This design was run with a modified .lib file in place of the original IHP SG13G2 PDK's. Gate delays, capacitances and power were changed (see the excerpt below), so these are not the results of the original IHP SG13G2. The PDK's .lef, .gds and wire RC files are unchanged.

===== config.mk =====
export PLATFORM = ihp-sg13g2
export DESIGN_NAME = boss_attack_engine
export DESIGN_NICKNAME = d
export VERILOG_FILES = /design/src/rtl/boss_attack_engine.sv
export SDC_FILE = /design/constraint.sdc
export NUM_CORES = 1
export LEC_CHECK = 0
export BUFFER_PORTS_ARGS = -buffer_cell sg13g2_buf_2
export CAP_MARGIN = 20
export CORE_UTILIZATION = 55
export DETAILED_ROUTE_END_ITERATION = 12
export GPL_TIMING_DRIVEN = 0
export LIB_FILES = /design/modified/sg13g2_stdcell_typ_1p20V_25C.lib
export PLACE_DENSITY = 0.79
export REMOVE_ABC_BUFFERS = 1
export SLEW_MARGIN = 20
export SYNTH_ARGS = -nofsm -noshare
export SYNTH_HDL_FRONTEND = slang
export SYNTH_SLANG_ARGS = --single-unit

===== constraint.sdc =====
create_clock -name clk_master -period 6.45 [get_ports clk_master]
set_input_delay 0.645 -clock clk_master [delete_from_list [all_inputs] [get_ports clk_master]]
set_output_delay 0.645 -clock clk_master [all_outputs]
set_load 0.02 [all_outputs]

===== src/rtl/boss_attack_engine.sv =====
// boss_attack_engine: boss HP/phase tracking and a projectile pool firing single or spread volleys
module boss_attack_engine #(
   parameter int NUM_PROJ   = 5,
   parameter int PROJ_SPEED = 4,
   parameter int SCREEN_W   = 640,
   parameter int SCREEN_H   = 480,
   parameter int BOSS_W     = 64,
   parameter int BOSS_H     = 48,
   parameter int HP_INIT    = 100,
   parameter int HIT_DAMAGE = 5
) (
   input  logic                     clk_master,
   input  logic                     rst,
   input  logic                     pulse_cycleStep,
   input  logic                     bossHit,
   input  logic [9:0]               bossX,
   input  logic [8:0]               bossY,
   input  logic [31:0]              delay,
   output logic [NUM_PROJ*10-1:0]   projX,
   output logic [NUM_PROJ*9-1:0]    projY,
   output logic [NUM_PROJ-1:0]      projActive,
   output logic [9:0]               bossHP,
   output logic                     phase,
   output logic                     bossShoot,
   output logic                     defeated
);
   localparam logic [9:0]         HP_RST  = 10'(HP_INIT);
   localparam logic [9:0]         HP_HALF = 10'(HP_INIT / 2);
   localparam logic [9:0]         DMG     = 10'(HIT_DAMAGE);
   localparam logic [9:0]         OFF_X   = 10'(BOSS_W / 2);
   localparam logic [8:0]         OFF_Y   = 9'(BOSS_H);
   localparam logic [10:0]        SPD_Y   = 11'(PROJ_SPEED);
   localparam logic signed [10:0] SPD_X   = 11'(PROJ_SPEED);
   localparam logic signed [10:0] LIM_X   = 11'(SCREEN_W);
   localparam logic [10:0]        LIM_Y   = 11'(SCREEN_H);

   typedef enum logic {RUN, DEAD} state_t;

   state_t              state_q, state_d;
   logic                hit_prev_q, hit_prev_d;
   logic                shoot_q, shoot_d;
   logic [9:0]          hp_q, hp_d;
   logic [31:0]         cnt_q, cnt_d, cnt_n, dly;
   logic [NUM_PROJ-1:0] act_q, act_d;
   logic [9:0]          px_q [NUM_PROJ];
   logic [9:0]          px_d [NUM_PROJ];
   logic [8:0]          py_q [NUM_PROJ];
   logic [8:0]          py_d [NUM_PROJ];
   logic [1:0]          dx_q [NUM_PROJ];
   logic [1:0]          dx_d [NUM_PROJ];
   logic [10:0]         ny [NUM_PROJ];
   logic signed [10:0]  nx [NUM_PROJ];
   logic signed [10:0]  dv [NUM_PROJ];
   logic                kill, step, fire;
   logic [1:0]          req, placed;

   assign phase      = hp_q <= HP_HALF;
   assign bossHP     = hp_q;
   assign bossShoot  = shoot_q;
   assign defeated   = state_q == DEAD;
   assign projActive = act_q;

   genvar g;
   for (g = 0; g < NUM_PROJ; g++) begin : g_pack
      assign projX[10*g +: 10] = px_q[g];
      assign projY[9*g +: 9]   = py_q[g];
   end

   // Next state: hit damage first, then projectile motion, volley counter and slot allocation
   always_comb begin
      hit_prev_d = bossHit;
      hp_d       = (state_q == RUN && bossHit && !hit_prev_q) ? ((hp_q > DMG) ? hp_q - DMG : '0) : hp_q;
      kill       = hp_d == '0;
      state_d    = kill ? DEAD : state_q;
      step       = pulse_cycleStep && state_q == RUN && !kill;
      act_d      = act_q;
      for (int i = 0; i < NUM_PROJ; i++) begin
         dv[i]   = (dx_q[i] == 2'b01) ? SPD_X : (dx_q[i] == 2'b11) ? -SPD_X : '0;
         nx[i]   = $signed({1'b0, px_q[i]}) + dv[i];
         ny[i]   = {2'b00, py_q[i]} + SPD_Y;
         px_d[i] = px_q[i];
         py_d[i] = py_q[i];
         dx_d[i] = dx_q[i];
         if (step && act_q[i]) begin
            if (ny[i] >= LIM_Y || nx[i][10] || nx[i] >= LIM_X) act_d[i] = 1'b0;
            else begin
               px_d[i] = nx[i][9:0];
               py_d[i] = ny[i][8:0];
            end
         end
      end
      cnt_n  = cnt_q + 32'd1;
      dly    = (delay == '0) ? 32'd1 : delay;
      fire   = step && cnt_n >= dly;
      cnt_d  = step ? (fire ? '0 : cnt_n) : cnt_q;
      req    = phase ? 2'd3 : 2'd1;
      placed = 2'd0;
      for (int i = 0; i < NUM_PROJ; i++) begin
         if (fire && !act_d[i] && placed < req) begin
            act_d[i] = 1'b1;
            px_d[i]  = bossX + OFF_X;
            py_d[i]  = bossY + OFF_Y;
            dx_d[i]  = phase ? placed - 2'd1 : 2'd0;
            placed   = placed + 2'd1;
         end
      end
      shoot_d = placed != 2'd0;
      if (kill) act_d = '0;
   end

   // State register with synchronous reset overriding every other input
   always_ff @(posedge clk_master) begin
      if (rst) begin
         state_q    <= RUN;
         hit_prev_q <= 1'b0;
         shoot_q    <= 1'b0;
         hp_q       <= HP_RST;
         cnt_q      <= '0;
         act_q      <= '0;
         px_q       <= '{default: '0};
         py_q       <= '{default: '0};
         dx_q       <= '{default: '0};
      end else begin
         state_q    <= state_d;
         hit_prev_q <= hit_prev_d;
         shoot_q    <= shoot_d;
         hp_q       <= hp_d;
         cnt_q      <= cnt_d;
         act_q      <= act_d;
         px_q       <= px_d;
         py_q       <= py_d;
         dx_q       <= dx_d;
      end
   end
endmodule


===== ihp-sg13g2_excerpts/config.mk =====
# Excerpt of ihp-sg13g2/config.mk
# The design's config.mk overrides what is set with ?=.
export DONT_USE_CELLS += \
sg13g2_lgcp_1 \
sg13g2_sighold \
sg13g2_slgcp_1 \
sg13g2_dfrbp_2
export MIN_ROUTING_LAYER    ?= Metal2
export MAX_ROUTING_LAYER    ?= Metal5

===== ihp-sg13g2_excerpts/tech.lef =====
# Excerpt of ihp-sg13g2/lef/sg13g2_tech.lef
LAYER Metal1
  TYPE ROUTING ;
  DIRECTION HORIZONTAL ;
  PITCH 0.42 ;
  WIDTH 0.16 ;
END Metal1
LAYER Metal2
  TYPE ROUTING ;
  DIRECTION VERTICAL ;
  PITCH 0.48 ;
  WIDTH 0.20 ;
END Metal2
LAYER Metal3
  TYPE ROUTING ;
  DIRECTION HORIZONTAL ;
  PITCH 0.42 ;
  WIDTH 0.20 ;
END Metal3
LAYER Metal4
  TYPE ROUTING ;
  DIRECTION VERTICAL ;
  PITCH 0.48 ;
  WIDTH 0.20 ;
END Metal4
LAYER Metal5
  TYPE ROUTING ;
  DIRECTION HORIZONTAL ;
  PITCH 0.42 ;
  WIDTH 0.20 ;
END Metal5
# Excerpt of ihp-sg13g2/lef/sg13g2_stdcell.lef
SITE CoreSite
  CLASS CORE ;
  SIZE 0.48 BY 3.78 ;
END CoreSite

===== ihp-sg13g2_excerpts/setRC.tcl =====
# Excerpt of ihp-sg13g2/setRC.tcl
# kohm/um and pF/um, for estimates until the routed wires are extracted.
set_layer_rc -layer Metal2 -resistance 2.53519E-03 -capacitance 1.69121E-04
set_layer_rc -layer Metal3 -resistance 1.54329E-03 -capacitance 1.82832E-04
set_layer_rc -layer Metal4 -resistance 6.31424E-04 -capacitance 1.66454E-04
set_layer_rc -layer Metal5 -resistance 6.84051E-04 -capacitance 8.57431E-05
set_wire_rc -signal -resistance 2.07259E-03 -capacitance 1.73072E-04
set_wire_rc -clock -resistance 2.48603E-03 -capacitance 1.44812E-04

===== ihp-sg13g2_excerpts/modified/cells.lib =====
/* modified .lib: these are not the original PDK's values */
/* An excerpt, not the whole library; the values are the modified ones that the flow read. It holds,
   for a selection of cell families, the type with the most total area after synthesis of run 1.
   Some cells of the worst setup path after synthesis of run 1 are included. Some of that path's
   arcs have their delay table, with only the index points near the path's slews and loads. Of an
   arc's conditions, only those that set its delay on the path are kept. Further tables are
   examples, with their first few index points only. Everything else is left out. */
/* /design/modified/sg13g2_stdcell_typ_1p20V_25C.lib (modified) */
library (sg13g2_stdcell_typ_1p20V_25C) {
  delay_model : table_lookup;
  capacitive_load_unit (1,pf);
  leakage_power_unit : "1pW";
  time_unit : "1ns";
  voltage_unit : "1V";
  nom_voltage : 1.2;
  power_lut_template (POWER_7x7ds1) {
    variable_1 : input_transition_time;
    variable_2 : total_output_net_capacitance;
  }
  lu_table_template (TIMING_DELAY_7x7ds1) {
    variable_1 : input_net_transition;
    variable_2 : total_output_net_capacitance;
  }
  power_lut_template (passive_POWER_7x1ds1) {
    variable_1 : input_transition_time;
  }
  cell (sg13g2_a21oi_1) {
    area : 9.072;
    cell_leakage_power : 70.9757;
    pin (Y) {
      direction : "output";
      function : "!((A1*A2)+B1)";
      internal_power () {
        related_pin : "B1";
        rise_power (POWER_7x7ds1) {
          index_1 ("0.0186, 0.0966");
          index_2 ("0.001, 0.0234, 0.039");
          values ( \
            "0.00321898, 0.00386123, 0.00380199", \
            "0.00313366, 0.00350401, 0.00357296" \
          );
        }
      }
    }
    pin (A1) {
      direction : "input";
      capacitance : 0.00316462;
    }
    pin (A2) {
      direction : "input";
      capacitance : 0.00320196;
    }
    pin (B1) {
      direction : "input";
      capacitance : 0.0030222;
    }
  }
  cell (sg13g2_a221oi_1) {
    area : 14.5152;
    pin (Y) {
      direction : "output";
      function : "!((A1*A2)+(B1*B2)+C1)";
      timing () {
        related_pin : "B1";
        timing_sense : negative_unate;
        timing_type : combinational;
        when : "(A1 * !A2 * B2 * !C1)";
        cell_rise (TIMING_DELAY_7x7ds1) {
          index_1 ("0.0186, 0.0966");
          index_2 ("0.001, 0.0234");
          values ( \
            "0.105934, 0.328818", \
            "0.135537, 0.361805" \
          );
        }
      }
    }
    pin (A1) {
      direction : "input";
      capacitance : 0.00311488;
    }
    pin (A2) {
      direction : "input";
      capacitance : 0.00315259;
    }
    pin (B1) {
      direction : "input";
      capacitance : 0.00307076;
    }
    pin (B2) {
      direction : "input";
      capacitance : 0.00317162;
    }
    pin (C1) {
      direction : "input";
      capacitance : 0.0029987;
    }
  }
  cell (sg13g2_and2_1) {
    area : 9.072;
    cell_leakage_power : 78.4377;
    pin (X) {
      direction : "output";
      function : "(A*B)";
      timing () {
        related_pin : "A";
        timing_sense : positive_unate;
        timing_type : combinational;
        cell_rise (TIMING_DELAY_7x7ds1) {
          index_1 ("0.0186, 0.0966");
          index_2 ("0.001, 0.0234");
          values ( \
            "0.0762421, 0.155344", \
            "0.11326, 0.193482" \
          );
        }
      }
    }
    pin (A) {
      direction : "input";
      capacitance : 0.00322905;
    }
    pin (B) {
      direction : "input";
      capacitance : 0.00322087;
    }
  }
  cell (sg13g2_buf_1) {
    area : 7.2576;
    cell_leakage_power : 40.8173;
    pin (X) {
      direction : "output";
      function : "A";
    }
    pin (A) {
      direction : "input";
      capacitance : 0.00205968;
    }
  }
  cell (sg13g2_buf_8) {
    area : 23.5872;
    pin (X) {
      direction : "output";
      function : "A";
      timing () {
        related_pin : "A";
        timing_sense : positive_unate;
        timing_type : combinational;
        cell_fall (TIMING_DELAY_7x7ds1) {
          index_1 ("0.0186, 0.0966, 0.174");
          index_2 ("0.001, 0.1872");
          values ( \
            "0.0598888, 0.122155", \
            "0.0951881, 0.158603", \
            "0.11869, 0.184161" \
          );
        }
      }
    }
    pin (A) {
      direction : "input";
      capacitance : 0.00779486;
    }
  }
  cell (sg13g2_dfrbpq_1) {
    area : 48.9888;
    cell_leakage_power : 311.415;
    pin (Q) {
      direction : "output";
      function : "IQ";
      timing () {
        related_pin : "CLK";
        timing_sense : non_unate;
        timing_type : rising_edge;
        cell_rise (TIMING_DELAY_7x7ds1) {
          index_1 ("0.0186, 0.0966");
          index_2 ("0.001, 0.0234, 0.039");
          values ( \
            "0.12036, 0.170598, 0.203951", \
            "0.14929, 0.199971, 0.233413" \
          );
        }
      }
    }
    pin (CLK) {
      direction : "input";
      capacitance : 0.00238192;
      internal_power () {
        rise_power (passive_POWER_7x1ds1) {
          index_1 ("0.0186, 0.0966, 0.174");
          values ( \
            "0.0160179, 0.0154577, 0.015496" \
          );
        }
      }
    }
    pin (D) {
      direction : "input";
      capacitance : 0.00122087;
    }
    pin (RESET_B) {
      direction : "input";
      capacitance : 0.00437453;
    }
    ff (IQ,IQN) {
      clear : "RESET_B'";
      clocked_on : "CLK";
      next_state : "D";
    }
  }
  cell (sg13g2_inv_1) {
    area : 5.4432;
    cell_leakage_power : 22.6812;
    pin (Y) {
      direction : "output";
      function : "!(A)";
      timing () {
        related_pin : "A";
        timing_sense : negative_unate;
        timing_type : combinational;
        cell_fall (TIMING_DELAY_7x7ds1) {
          index_1 ("0.0186, 0.0966");
          index_2 ("0.001, 0.0234");
          values ( \
            "0.0186908, 0.0678193", \
            "0.0373031, 0.110779" \
          );
        }
      }
    }
    pin (A) {
      direction : "input";
      capacitance : 0.00352696;
    }
  }
  cell (sg13g2_mux2_1) {
    area : 18.144;
    cell_leakage_power : 105.926;
    pin (X) {
      direction : "output";
      function : "(!S*A0)+(S*A1)";
      timing () {
        related_pin : "S";
        timing_sense : negative_unate;
        timing_type : combinational;
        when : "(A0 * !A1)";
        cell_rise (TIMING_DELAY_7x7ds1) {
          index_1 ("0.0186, 0.0966, 0.174");
          index_2 ("0.001, 0.0234");
          values ( \
            "0.0982277, 0.157083", \
            "0.126534, 0.185478", \
            "0.144137, 0.203059" \
          );
        }
      }
    }
    pin (A0) {
      direction : "input";
      capacitance : 0.00336447;
    }
    pin (A1) {
      direction : "input";
      capacitance : 0.00349038;
    }
    pin (S) {
      direction : "input";
      capacitance : 0.00611088;
    }
  }
  cell (sg13g2_nand2_1) {
    area : 7.2576;
    cell_leakage_power : 53.6221;
    pin (Y) {
      direction : "output";
      function : "!(A*B)";
      timing () {
        related_pin : "A";
        timing_sense : negative_unate;
        timing_type : combinational;
        cell_rise (TIMING_DELAY_7x7ds1) {
          index_1 ("0.0186, 0.0966, 0.174");
          index_2 ("0.001, 0.0234, 0.039");
          values ( \
            "0.0149939, 0.0573278, 0.0858634", \
            "0.0288457, 0.0854786, 0.115032", \
            "0.0357583, 0.107783, 0.140866" \
          );
        }
      }
    }
    pin (A) {
      direction : "input";
      capacitance : 0.00372285;
    }
    pin (B) {
      direction : "input";
      capacitance : 0.00384177;
    }
  }
  cell (sg13g2_nor2_1) {
    area : 7.2576;
    cell_leakage_power : 43.1202;
    pin (Y) {
      direction : "output";
      function : "!(A+B)";
    }
    pin (A) {
      direction : "input";
      capacitance : 0.00288865;
    }
    pin (B) {
      direction : "input";
      capacitance : 0.00277311;
    }
  }
  cell (sg13g2_nor2_2) {
    area : 10.8864;
    pin (Y) {
      direction : "output";
      function : "!(A+B)";
      timing () {
        related_pin : "B";
        timing_sense : negative_unate;
        timing_type : combinational;
        cell_fall (TIMING_DELAY_7x7ds1) {
          index_1 ("0.0186, 0.0966");
          index_2 ("0.001, 0.0234");
          values ( \
            "0.0173862, 0.0418972", \
            "0.0339973, 0.0766038" \
          );
        }
      }
    }
    pin (A) {
      direction : "input";
      capacitance : 0.00551315;
    }
    pin (B) {
      direction : "input";
      capacitance : 0.0053241;
    }
  }
  cell (sg13g2_o21ai_1) {
    area : 9.072;
    cell_leakage_power : 68.3856;
    pin (Y) {
      direction : "output";
      function : "!((A1+A2)*B1)";
      timing () {
        related_pin : "A1";
        timing_sense : negative_unate;
        timing_type : combinational;
        cell_fall (TIMING_DELAY_7x7ds1) {
          index_1 ("0.0186, 0.0966, 0.174, 0.3294, 0.6408");
          index_2 ("0.001, 0.0234");
          values ( \
            "0.0481964, 0.147039", \
            "0.0761407, 0.183617", \
            "0.0934814, 0.21455", \
            "0.115929, 0.264731", \
            "0.143096, 0.341596" \
          );
        }
      }
      internal_power () {
        related_pin : "B1";
        rise_power (POWER_7x7ds1) {
          index_1 ("0.0186, 0.0966, 0.174");
          index_2 ("0.001, 0.0234, 0.039");
          values ( \
            "0.00148448, 0.00193465, 0.00192797", \
            "0.00135005, 0.00172776, 0.00176192", \
            "0.00148002, 0.00160096, 0.00172048" \
          );
        }
      }
    }
    pin (A1) {
      direction : "input";
      capacitance : 0.0043493;
    }
    pin (A2) {
      direction : "input";
      capacitance : 0.00430937;
    }
    pin (B1) {
      direction : "input";
      capacitance : 0.00414042;
    }
  }
  cell (sg13g2_or2_1) {
    area : 9.072;
    cell_leakage_power : 65.4901;
    pin (X) {
      direction : "output";
      function : "(A+B)";
    }
    pin (A) {
      direction : "input";
      capacitance : 0.00261688;
    }
    pin (B) {
      direction : "input";
      capacitance : 0.00243495;
    }
  }
  cell (sg13g2_or3_1) {
    area : 12.7008;
    pin (X) {
      direction : "output";
      function : "(A+B+C)";
      timing () {
        related_pin : "A";
        timing_sense : positive_unate;
        timing_type : combinational;
        cell_fall (TIMING_DELAY_7x7ds1) {
          index_1 ("0.0186, 0.0966");
          index_2 ("0.001, 0.0234, 0.039");
          values ( \
            "0.0890866, 0.139299, 0.164674", \
            "0.107182, 0.157498, 0.183112" \
          );
        }
      }
    }
    pin (A) {
      direction : "input";
      capacitance : 0.00274988;
    }
    pin (B) {
      direction : "input";
      capacitance : 0.00267929;
    }
    pin (C) {
      direction : "input";
      capacitance : 0.00254726;
    }
  }
  cell (sg13g2_tiehi) {
    area : 7.2576;
    cell_leakage_power : 19.7425;
    pin (L_HI) {
      direction : "output";
      function : "1";
    }
  }
  cell (sg13g2_xnor2_1) {
    area : 14.5152;
    cell_leakage_power : 105.174;
    pin (Y) {
      direction : "output";
      function : "!(A^B)";
      timing () {
        related_pin : "A";
        timing_sense : non_unate;
        timing_type : combinational;
        cell_rise (TIMING_DELAY_7x7ds1) {
          index_1 ("0.0186, 0.0966, 0.174");
          index_2 ("0.001, 0.0234");
          values ( \
            "0.0429729, 0.147268", \
            "0.0647309, 0.172681", \
            "0.0782473, 0.19463" \
          );
        }
      }
    }
    pin (A) {
      direction : "input";
      capacitance : 0.00584666;
    }
    pin (B) {
      direction : "input";
      capacitance : 0.00529184;
    }
  }
}

Results with the modified .lib:
# The excerpt's cells in the synthesized netlist of run 1
# synth_cell_usage
lib_cell,n,area_um2
dfrbpq_1,153,7495.3
o21ai_1,132,1197.5
a21oi_1,123,1115.9
mux2_1,61,1106.8
nor2_1,136,987.0
nand2_1,134,972.5
buf_1,92,667.7
xnor2_1,35,508.0
and2_1,46,417.3
inv_1,69,375.6
a221oi_1,23,333.8
buf_8,8,188.7
nor2_2,12,130.6
or2_1,13,117.9
or3_1,9,114.3
tiehi,1,7.3
other types (19),437,4743.2
all cells,1484,20479.5

# Cell delays on the worst setup path before layout of run 1
# OpenSTA, ideal clock, no wires.
# synth_path_start
path_type,input to register
port_arrival_ns,0.6450
# synth_path_arcs
lib_cell,arc,edge_in_out,input_slew_ns,fanout,load_pF,arc_delay_ns,out_arrival_ns
buf_1,A->X,fall->fall,0.0000,5,0.0169,0.0796,0.7246
o21ai_1,A2->Y,fall->rise,0.0575,1,0.0036,0.0954,0.8201
inv_1,A->Y,rise->fall,0.0806,1,0.0031,0.0398,0.8599
a221oi_1,B1->Y,fall->rise,0.0263,2,0.0076,0.1741,1.0340
o21ai_1,A1->Y,rise->fall,0.1809,1,0.0030,0.1051,1.1392
a21oi_1,B1->Y,fall->rise,0.0585,1,0.0045,0.0882,1.2274
o21ai_1,A1->Y,rise->fall,0.0777,2,0.0060,0.0932,1.3206
a21o_1,A2->X,fall->fall,0.0667,1,0.0031,0.1398,1.4603
a221oi_1,A2->Y,fall->rise,0.0316,4,0.0163,0.2885,1.7488
o21ai_1,A1->Y,rise->fall,0.3012,1,0.0023,0.1205,1.8693
buf_2,A->X,fall->fall,0.0709,5,0.0144,0.0984,1.9677
or3_1,A->X,fall->fall,0.0347,1,0.0077,0.1078,2.0754
buf_8,A->X,fall->fall,0.0324,8,0.0460,0.0812,2.1566
buf_8,A->X,fall->fall,0.0314,10,0.0606,0.0856,2.2423
mux2_1,S->X,fall->rise,0.0364,1,0.0055,0.1164,2.3587
nor2_2,B->Y,rise->fall,0.0358,1,0.0012,0.0213,2.3800
# synth_path_end
arrival_time_ns,2.3800
required_time_ns,6.3547
slack_ns,3.9747

Results with the modified .lib:
==> impl_metrics.yaml, run 1 <==
die:
  ios: 168
  start_util_pct: 56.3
  dieHeight_um: 228
  core-area_um2: 36400
  rows: 50
  die_w_um: 228
  dieArea_um2: 52000
  tap_cells: 0
sta:
  drv_slew: 0
  setup_viol: 0
  rsz0062_at_grt: "false"
  drv_fanout: 1
  max_slew.worst_pin.slew_ns: 0.437
  hold_violations: 0
  period_needed_ns: 3.74
  fmax_mhz: 267
  post-route-period-util_pct: 58.0
  maxSlewHeadroom_pct: 82.6
  final.setup_skew_ns: 0.0148
  finalSetupTns_ns: 0
  setup_ws_ns: 2.71
placement:
  post-place-ws_ns: 2.44
  place_area_um2: 22500
  gp_congestion: 0.499
  hpwlAfterDp_um: 38500
  port_buffers: 167
logic_synthesis:
  synthCells: 1484
  synthMuxAreaShare_pct: 5.40
  synth_comb_area_leader: "simple AND/OR/NAND/NOR gates"
  synth_cell_types: 35
  synthXorXnorAreaFrac_pct: 4.82
  synth_area_per_cell_um2: 13.8
  yosysWarnings: 1
  yosys-top-cells-area: "dfrbpq_1 37%, o21ai_1 5.8%, a21oi_1 5.4%"
  synth_top_area_share_pct: 36.6
  yosys.area.top_type: "dfrbpq_1"
  syn_area_um2: 20500
  yosys.area_share.simple_pct: 27.7
  synth-compound-area-share_pct: 16.7
  ys_seq_elements: 153
  ys_seq_area_share_pct: 36.6
power:
  ir_drop_uv: 4160
  p_sw_mw: 0.408
  power_density_nw_per_um2: 129
  p_leak_nw: 355
  p_int_mw: 2.70
  swShare_pct: 13.1
  totalPowerFinal_mw: 3.11
  pwr-share-comb_pct: 4.1
  pwr-share-seq_pct: 60.4
  clock_power_share_pct: 35.5
cts:
  clock_latency_ns: 0.34
  cts_hold_buf: 0
  numCtsBuffers: 49
  cts_root_buf: "buf_8"
  clock_sinks: 153
  cts_max_path_buffers: 3
  cts.clk_slew.worst_paths_ns: 0.02
  cts_setup_buffers: 0
  cts_tree: "done"
  cts_resized: 0
  cts_htree_levels: 5
critical_path:
  cp-end-kind: "register"
  worstPathCellList: "buf_1 -> and4_1 -> buf_1 -> and4_2 -> a21o_1 -> a22oi_1 -> nor4_1 -> o21ai_1 -> a21o_1 -> a221oi_1 -> o21ai_1 -> buf_1 -> or3_1 -> buf_1 -> buf_1 -> buf_1 -> and2_1 -> nor3_1"
  worst_path_most_repeated_cell: "buf_1"
  cp.arrival_ns: 3.98
  cp_slowest_cell: "a221oi_1"
  crit_path_max_fanout: 8
  cp_slowest_stage_delay_ns: 0.39
  start_kind: "register"
  crit_required_ns: 6.69
  r2r_cells: 18
  crit_type: "register to register"
finish:
  areaGrowthSynthToFinish_pct: 17.5
  num-nets-final: 1869
  fillers: 1875
  post-route-util_pct: 66.2
  multi_input_area_um2: 11200
  diodes: 0
  drive_gt1_share_pct: 13.4
  seqCellArea_um2: 7500
  fin_area_um2: 24100
worst_hold_path:
  min_delay_path_depth: 2
  hold_path_class: "register to register"
job:
  maxCapViolCount: 0
global_routing:
  grt_pass1_vias: 11100
  antenna_found_initial: 0
  grt_max_degree: 17
  grt_use_total_pct: 12.3
  grt_pass1_wl_um: 75400
  grt.overflow.total: 0
run_status:
  violations: "max-fanout violations"
  status: "finished, violations left"
drt:
  finalWirelength_um: 49000
  drc: 0
  drt_iter0_drc: 754
  vias: 11400
  first_pass_iters: 5
  wl_metal3_um: 21700
  viasPerCell: 6.25
  detail-route-antenna-nets: 0
  dr_wl_metal4_um: 2730
  wl_per_cell_um: 26.9
  metal2_length_um: 24500
[per-layer routing]
| metal | vias up | GRT usage (%) | share of wire [%] |
|---|---|---|---|
| Metal5 | - | 0 | 0.096 |
| Metal4 | 4 | 0.244 | 5.6 |
| Metal3 | 396 | 19.5 | 44 |
| Metal2 | 5250 | 30.7 | 50 |
| Metal1 | 5716 | - | - |
[area by class of cell]
cell class	instances	area share (%)
tie cells	153	4.61
inverters	69	1.56
flip-flops and latches	153	31.1
repair buffers	279	9.67
clock buffers	56	6.51
multi-input cells	1109	46.5
[worst paths after layout]
| kind | to | startpoint | slack (ns) |
|---|---|---|---|
| worst max-delay path | projX[49] | cnt_q[0] | 2.71 |
| worst min-delay path | projY[28] | projY[28] | 0.24 |
| worst max register to register | projX[49] | cnt_q[0] | 2.71 |
| worst min register to register | projY[28] | projY[28] | 0.24 |
[cell usage after synthesis (all sizes together)]
master / number
inv: 69
nor2: 148
nand2: 136
o21ai: 132
buf: 152
and4: 6
dfrbpq: 153
nand3b: 13
nand4: 27
mux2: 61
xor2: 33
nand2b: 43
and3: 19
or2: 13
nand3: 65
a21oi: 123
or3: 9
tiehi: 1
or4: 5
nor3: 39
nor2b: 34
a221oi: 23
a22oi: 39
xnor2: 35
nor4: 32
and2: 46
a21o: 28
[cells by family after synthesis]
kind of cell              after synthesis
AOI/OAI and AO/OA                     345
xor gates and xnor gates               68
buffers and inverters                 221
DFF                                   153
muxes                                  61
other                                   1
and+or+nand+nor                       635
[state kept, by name (all words and copies together), names as in the netlist]
signal,cells
hit_prev_q,1
defeated,1
bossHP,10
projActive,5
bossShoot,1
cnt_q,32
projY,45
projX,50
dx_q,8
[power by group through the flow]
stage          Clock [mW]  Sequential, mW  Combinational [mW]
2_1_floorplan           0            1.90              0.0591
3_3_place_gp            0            1.89               0.113
3_5_place_dp            0            1.89               0.123
4_1_cts              1.11            1.88               0.124
5_1_grt              1.15            1.88               0.139
6_report             1.10            1.88               0.126
[critical path: cells and delay by family, from the launching register on]
kind	cells	cell delay (ns)
buffers and inverters	6	1.26
AND/OR/NAND/NOR	6	1.05
AO/OA/AOI/OAI	6	1.18
flip-flops	1	0.15
[per-stage QoR]
stage	hold slack [ns]	std cells
finish	0.238	1819
global route	0.252	1819
CTS	0.239	1819
detailed placement	0.234	1763
global placement	0.230	1651
floorplan	0.227	1484
[placed cells by master, fill, tap and decap left out, drive strengths merged, types with 27 or more instances in the layout]
cell / instances
buf: 335
dfrbpq: 153
tiehi: 153
nor2: 148
nand2: 136
o21ai: 132
a21oi: 123
inv: 69
nand3: 65
mux2: 61
and2: 46
nand2b: 43
a22oi: 39
nor3: 39
xnor2: 35
nor2b: 34
xor2: 33
nor4: 32
a21o: 28
nand4: 27
Note: power is estimated with default switching activity, not from simulation.
==> inputs of run 2 (changes only) <==
--- a/config.mk
+++ b/config.mk
@@ -7,11 +7,11 @@
 export LEC_CHECK = 0
 export BUFFER_PORTS_ARGS = -buffer_cell sg13g2_buf_2
 export CAP_MARGIN = 20
-export CORE_UTILIZATION = 55
+export CORE_UTILIZATION = 54
 export DETAILED_ROUTE_END_ITERATION = 12
 export GPL_TIMING_DRIVEN = 0
 export LIB_FILES = /design/modified/sg13g2_stdcell_typ_1p20V_25C.lib
-export PLACE_DENSITY = 0.79
+export PLACE_DENSITY = 0.81
 export REMOVE_ABC_BUFFERS = 1
 export SLEW_MARGIN = 20
 export SYNTH_ARGS = -nofsm -noshare
==> constraint.sdc (replaced) <==
create_clock -name clk_master -period 3.25 [get_ports clk_master]
set_input_delay 0.325 -clock clk_master [delete_from_list [all_inputs] [get_ports clk_master]]
set_output_delay 0.325 -clock clk_master [all_outputs]
set_load 0.02 [all_outputs]
Results with the modified .lib:
==> impl_metrics.yaml, run 2 (synthesis results as in run 1) <==
run_status:
  status: "finished, violations left"
  violations: "max-fanout violations"
cts:
  cts_htree_levels: 5
  clock_latency_ns: 0.34
  clock_sinks: 153
  cts_tree: "done"
  cts_root_buf: "buf_8"
  cts_max_path_buffers: 3
  cts.clk_slew.worst_paths_ns: 0.02
  numCtsBuffers: 49
die:
  ios: 168
  rows: 51
  core-area_um2: 37500
  tap_cells: 0
  dieArea_um2: 52800
  dieHeight_um: 230
  start_util_pct: 54.7
  die_w_um: 230
finish:
  most-common-layout-cells: "199 x buf_2, 153 x dfrbpq_1, 153 x tiehi, 136 x nor2_1"
  fin_cells: 1846
  largest_register_ffs: 50
  post-route-util_pct: 65.1
  drive_gt1_share_pct: 15.4
  diodes: 0
  num-nets-final: 1896
  final_common_cell: "buf_2"
  areaGrowthSynthToFinish_pct: 19.2
global_routing:
  grt.overflow.total: 0
  grt_use_total_pct: 12.5
  antenna_found_initial: 0
  grt_pass1_vias: 11100
  grt_pass1_wl_um: 76900
  grt_max_degree: 17
sta:
  final.setup_skew_ns: 0.00872
  drv_slew: 0
  max_slew.worst_pin.slew_ns: 0.379
  fmax_mhz: 321
  maxSlewHeadroom_pct: 84.9
  post-route-period-util_pct: 95.8
  hold_violations: 0
  setup_viol: 0
  drv_fanout: 1
  period_needed_ns: 3.11
critical_path:
  crit_end: "projX[39]"
  crit_path_max_fanout: 8
  r2r_cells: 20
  crit_required_ns: 3.48
  reg2reg_to: "projX[39]"
  crit_type: "register to register"
  r2r_slack_ns: 0.14
  start_kind: "register"
  startpoint: "cnt_q[17]"
  cp.arrival_ns: 3.35
  cp-end-kind: "register"
  worstReg2RegStart: "cnt_q[17]"
placement:
  placedCellCount: 1768
  hpwlAfterDp_um: 39800
  port_buffers: 167
  gp_congestion: 0.516
power:
  pwr-share-seq_pct: 60.4
  ir_drop_uv: 9120
  totalPowerFinal_mw: 6.17
  p_int_mw: 5.36
  clock_power_share_pct: 35.4
  p_leak_nw: 376
  swShare_pct: 13.1
  p_sw_mw: 0.809
  power_density_nw_per_um2: 253
  pwr-share-comb_pct: 4.1
worst_hold_path:
  hold_path_class: "input pin to register"
drt:
  drt_iter0_drc: 974
  metal2_length_um: 25100
  detail-route-antenna-nets: 0
  drc: 0
  dr_wl_metal4_um: 3820
  vias: 11700
  wl_metal3_um: 21800
  first_pass_iters: 5
  wl_per_cell_um: 27.5
  finalWirelength_um: 50800
  viasPerCell: 6.33
job:
  maxCapViolCount: 0
-- run 2: cell types whose count changed in the layout (fill, tap and decap cells not counted), moves of 2 or more --
cell / delta
nor4_2: +2
buf_1: -5
buf_4: +7
nand2_2: +2
buf_2: +25
nand2_1: -2
nor4_1: -2
-- run 2: worst min path at each step --
stage                   start         to  slack, ns  depth (start not counted)
global placement    projY[28]  projY[28]       0.23                          2
global route         bossX[2]  projX[22]       0.14                          3
finish               bossX[2]  projX[22]       0.16                          3
detailed placement  projY[28]  projY[28]       0.23                          2
floorplan             dx_q[8]    dx_q[8]       0.23                          2
CTS                  bossX[2]  projX[22]       0.12                          3
-- run 2: final cells by class --
class / instances / area, um2
fillers: 1911 / 13100
multi-input cells: 1109 / 11200
flip-flops and latches: 153 / 7500
repair buffers: 306 / 2620
clock buffers: 56 / 1570
tie cells: 153 / 1110
inverters: 69 / 376
-- run 2: layer usage --
metal / vias to the layer above / share of wire [%] / GRT usage [%]
Metal5: - / 0.13 / 0
Metal4: 10 / 7.5 / 0.604
Metal3: 590 / 43 / 19.2
Metal2: 5307 / 49 / 31.3
Metal1: 5786 / - / -
-- run 2: timing repair --
action	CTS	global route
gates resized for setup	22	19
hold buffers	0	0
setup buffers	7	17
setup endpoints to repair	113	93
gates cloned	0	0
endpoints found under the hold margin	0	0
pin swaps	5	8
-- run 2: worst max-delay path: stages, from the launching register on --
cell and delay (ns):
dfrbpq_1 0.14, buf_1 0.16, nand4_1 0.23, nor4_2 0.24, buf_1 0.12, a21oi_1 0.10, o21ai_1 0.12, and2_1 0.13
a22oi_1 0.11, buf_1 0.10, a221oi_1 0.20, o21ai_1 0.16, a221oi_1 0.18, buf_2 0.12, buf_2 0.12, buf_2 0.15
and2_1 0.12, buf_2 0.14, buf_2 0.16, a22oi_1 0.10, a21oi_1 0.11
-- run 2: power by group through the flow --
stage / Sequential [mW] / Clock, mW / Combinational, mW
2_1_floorplan: 3.76 / 0 / 0.117
3_3_place_gp: 3.76 / 0 / 0.222
3_5_place_dp: 3.76 / 0 / 0.245
4_1_cts: 3.73 / 2.19 / 0.247
5_1_grt: 3.73 / 2.28 / 0.277
6_report: 3.73 / 2.19 / 0.254
-- run 2: through the flow --
step / worst slack, ns / hold WS, ns / setup TNS (ns) / area (um2)
after floorplan: -1.12 / 0.227 / -59.88 / 20200
after global placement: -3.37 / 0.229 / -273.21 / 21700
after detailed placement: -0.853 / 0.235 / -24.66 / 22500
after CTS: 0.0123 / 0.118 / 0 / 24200
after global routing: -0.0308 / 0.139 / -0.0940 / 24400
final: 0.137 / 0.156 / 0 / 24400
==> inputs of run 3 (changes only) <==
--- a/config.mk
+++ b/config.mk
@@ -7,11 +7,12 @@
 export LEC_CHECK = 0
 export BUFFER_PORTS_ARGS = -buffer_cell sg13g2_buf_2
 export CAP_MARGIN = 20
-export CORE_UTILIZATION = 54
+export CORE_UTILIZATION = 55
+export CTS_BUF_LIST = sg13g2_buf_4 sg13g2_buf_8
 export DETAILED_ROUTE_END_ITERATION = 12
 export GPL_TIMING_DRIVEN = 0
 export LIB_FILES = /design/modified/sg13g2_stdcell_typ_1p20V_25C.lib
-export PLACE_DENSITY = 0.81
+export PLACE_DENSITY = 0.83
 export REMOVE_ABC_BUFFERS = 1
 export SLEW_MARGIN = 20
 export SYNTH_ARGS = -nofsm -noshare
Results with the modified .lib:
==> impl_metrics.yaml, run 3 (synthesis results as in run 1) <==
run_status:
  status: "finished, violations left"
  violations: "max-fanout violations"
cts:
  cts_tree: "done"
  cts.clk_slew.worst_paths_ns: 0.03
  clock_latency_ns: 0.28
  clock_sinks: 153
  cts_root_buf: "buf_8"
  cts_hold_buf: 0
  cts_max_path_buffers: 3
  cts_htree_levels: 5
  numCtsBuffers: 49
sta:
  rsz0062_at_grt: "false"
  finalSetupTns_ns: 0
  final.setup_skew_ns: 0.0135
  setup_viol: 0
  post-route-period-util_pct: 94.8
  period_needed_ns: 3.08
  fmax_mhz: 325
  hold_violations: 0
  maxSlewHeadroom_pct: 76.1
  drv_fanout: 1
  max_slew.worst_pin.slew_ns: 0.599
  drv_slew: 0
critical_path:
  crit_required_ns: 3.43
  crit_type: "register to register"
  cp.arrival_ns: 3.26
  crit_path_max_fanout: 8
  cp-end-kind: "register"
  start_kind: "register"
finish:
  final_common_cell: "buf_2"
  largest_register_ffs: 50
  num-nets-final: 1888
  drive_gt1_share_pct: 15.1
  most-common-layout-cells: "189 x buf_2, 153 x dfrbpq_1, 153 x tiehi, 136 x nor2_1, 134 x nand2_1"
  areaGrowthSynthToFinish_pct: 17.2
  diodes: 0
  fillers: 1834
  post-route-util_pct: 66.0
  fin_area_um2: 24000
drt:
  first_pass_iters: 5
  finalWirelength_um: 50600
  detail-route-antenna-nets: 0
  drt_iter0_drc: 747
  vias: 11800
  drc: 0
  wl_per_cell_um: 27.5
  viasPerCell: 6.42
power:
  ir_drop_uv: 5490
  p_leak_nw: 357
  power_density_nw_per_um2: 242
  totalPowerFinal_mw: 5.80
global_routing:
  grt.overflow.total: 0
  grt_max_degree: 17
  grt_pass1_vias: 11100
  grt_use_total_pct: 12.6
  antenna_found_initial: 0
  grt_pass1_wl_um: 77500
die:
  dieArea_um2: 52000
  die_w_um: 228
  tap_cells: 0
  rows: 50
  dieHeight_um: 228
  start_util_pct: 56.3
  core-area_um2: 36400
  ios: 168
worst_hold_path:
  hold_path_class: "input pin to register"
job:
  maxCapViolCount: 0
placement:
  hpwlAfterDp_um: 39500
  place_area_um2: 22500
  port_buffers: 167
  gp_congestion: 0.522
## run 3: cell types whose count changed in the layout (fill, tap and decap cells not counted), moves of 2 or more
| cell | before | now |
|---|---|---|
| nand2_1 | 132 | 134 |
| nand2_2 | 4 | 2 |
| buf_16 | 16 | 0 |
| buf_4 | 7 | 14 |
| buf_1 | 107 | 102 |
| buf_8 | 33 | 49 |
| buf_2 | 199 | 189 |
## run 3: worst paths after layout
kind         startpoint        end  slack, ns  cells past startpoint
min reg2reg    projX[0]   projX[0]       0.24                      2
min            bossX[2]  projX[22]       0.21                      3
max reg2reg    cnt_q[3]  projY[43]       0.17                     20
max            cnt_q[3]  projY[43]       0.17                     20
## run 3: power by group
group	total [mW]	internal (mW)	switching [mW]
registers	3.73	3.72	0.0111
clock network	1.82	1.23	0.590
logic	0.255	0.0855	0.169
total	5.80	5.03	0.770
## run 3: cell type report
cell class | instances | area, um2 | area share, %
inverter | 69 | 376 | 1.56
tie | 153 | 1110 | 4.62
clock buffer | 56 | 1260 | 5.24
sequential | 153 | 7500 | 31.2
timing repair buffer | 298 | 2560 | 10.6
multi-input combinational | 1109 | 11200 | 46.7
## run 3: what timing repair did
| item | 4_1_cts | 5_1_grt |
|---|---|---|
| pin swaps | 7 | 5 |
| resized for setup | 12 | 23 |
| setup buffers | 13 | 6 |
| endpoints found under the setup margin | 89 | 92 |
## run 3: critical path, stage by stage (launching register included)
cell      delay, ns
dfrbpq_1       0.20
nand4_1        0.08
buf_1          0.14
buf_2          0.15
nor4_2         0.20
buf_4          0.17
and3_1         0.17
xnor2_1        0.10
a21oi_1        0.10
a22oi_1        0.18
and3_1         0.18
a221oi_1       0.09
buf_2          0.11
o21ai_1        0.11
buf_2          0.18
or3_2          0.15
buf_4          0.15
buf_2          0.17
buf_4          0.16
mux2_1         0.15
nor2_1         0.04
## run 3: routing by layer
layer | share of wire, % | track usage [%] | up-vias | wire, um
Metal1 | - | - | 5758 | -
Metal2 | 49 | 31.6 | 5461 | 24900
Metal3 | 44 | 19.7 | 561 | 22200
Metal4 | 6.7 | 0.413 | 13 | 3380
Metal5 | 0.15 | 0 | - | 76
## run 3: stage by stage
step	hold slack (ns)	worst slack, ns	cells
global placement	0.226	-3.33	1651
CTS	0.194	0.0181	1832
detailed placement	0.235	-0.767	1764
global route	0.171	0.00134	1838
floorplan	0.227	-1.12	1484
finish	0.212	0.168	1838
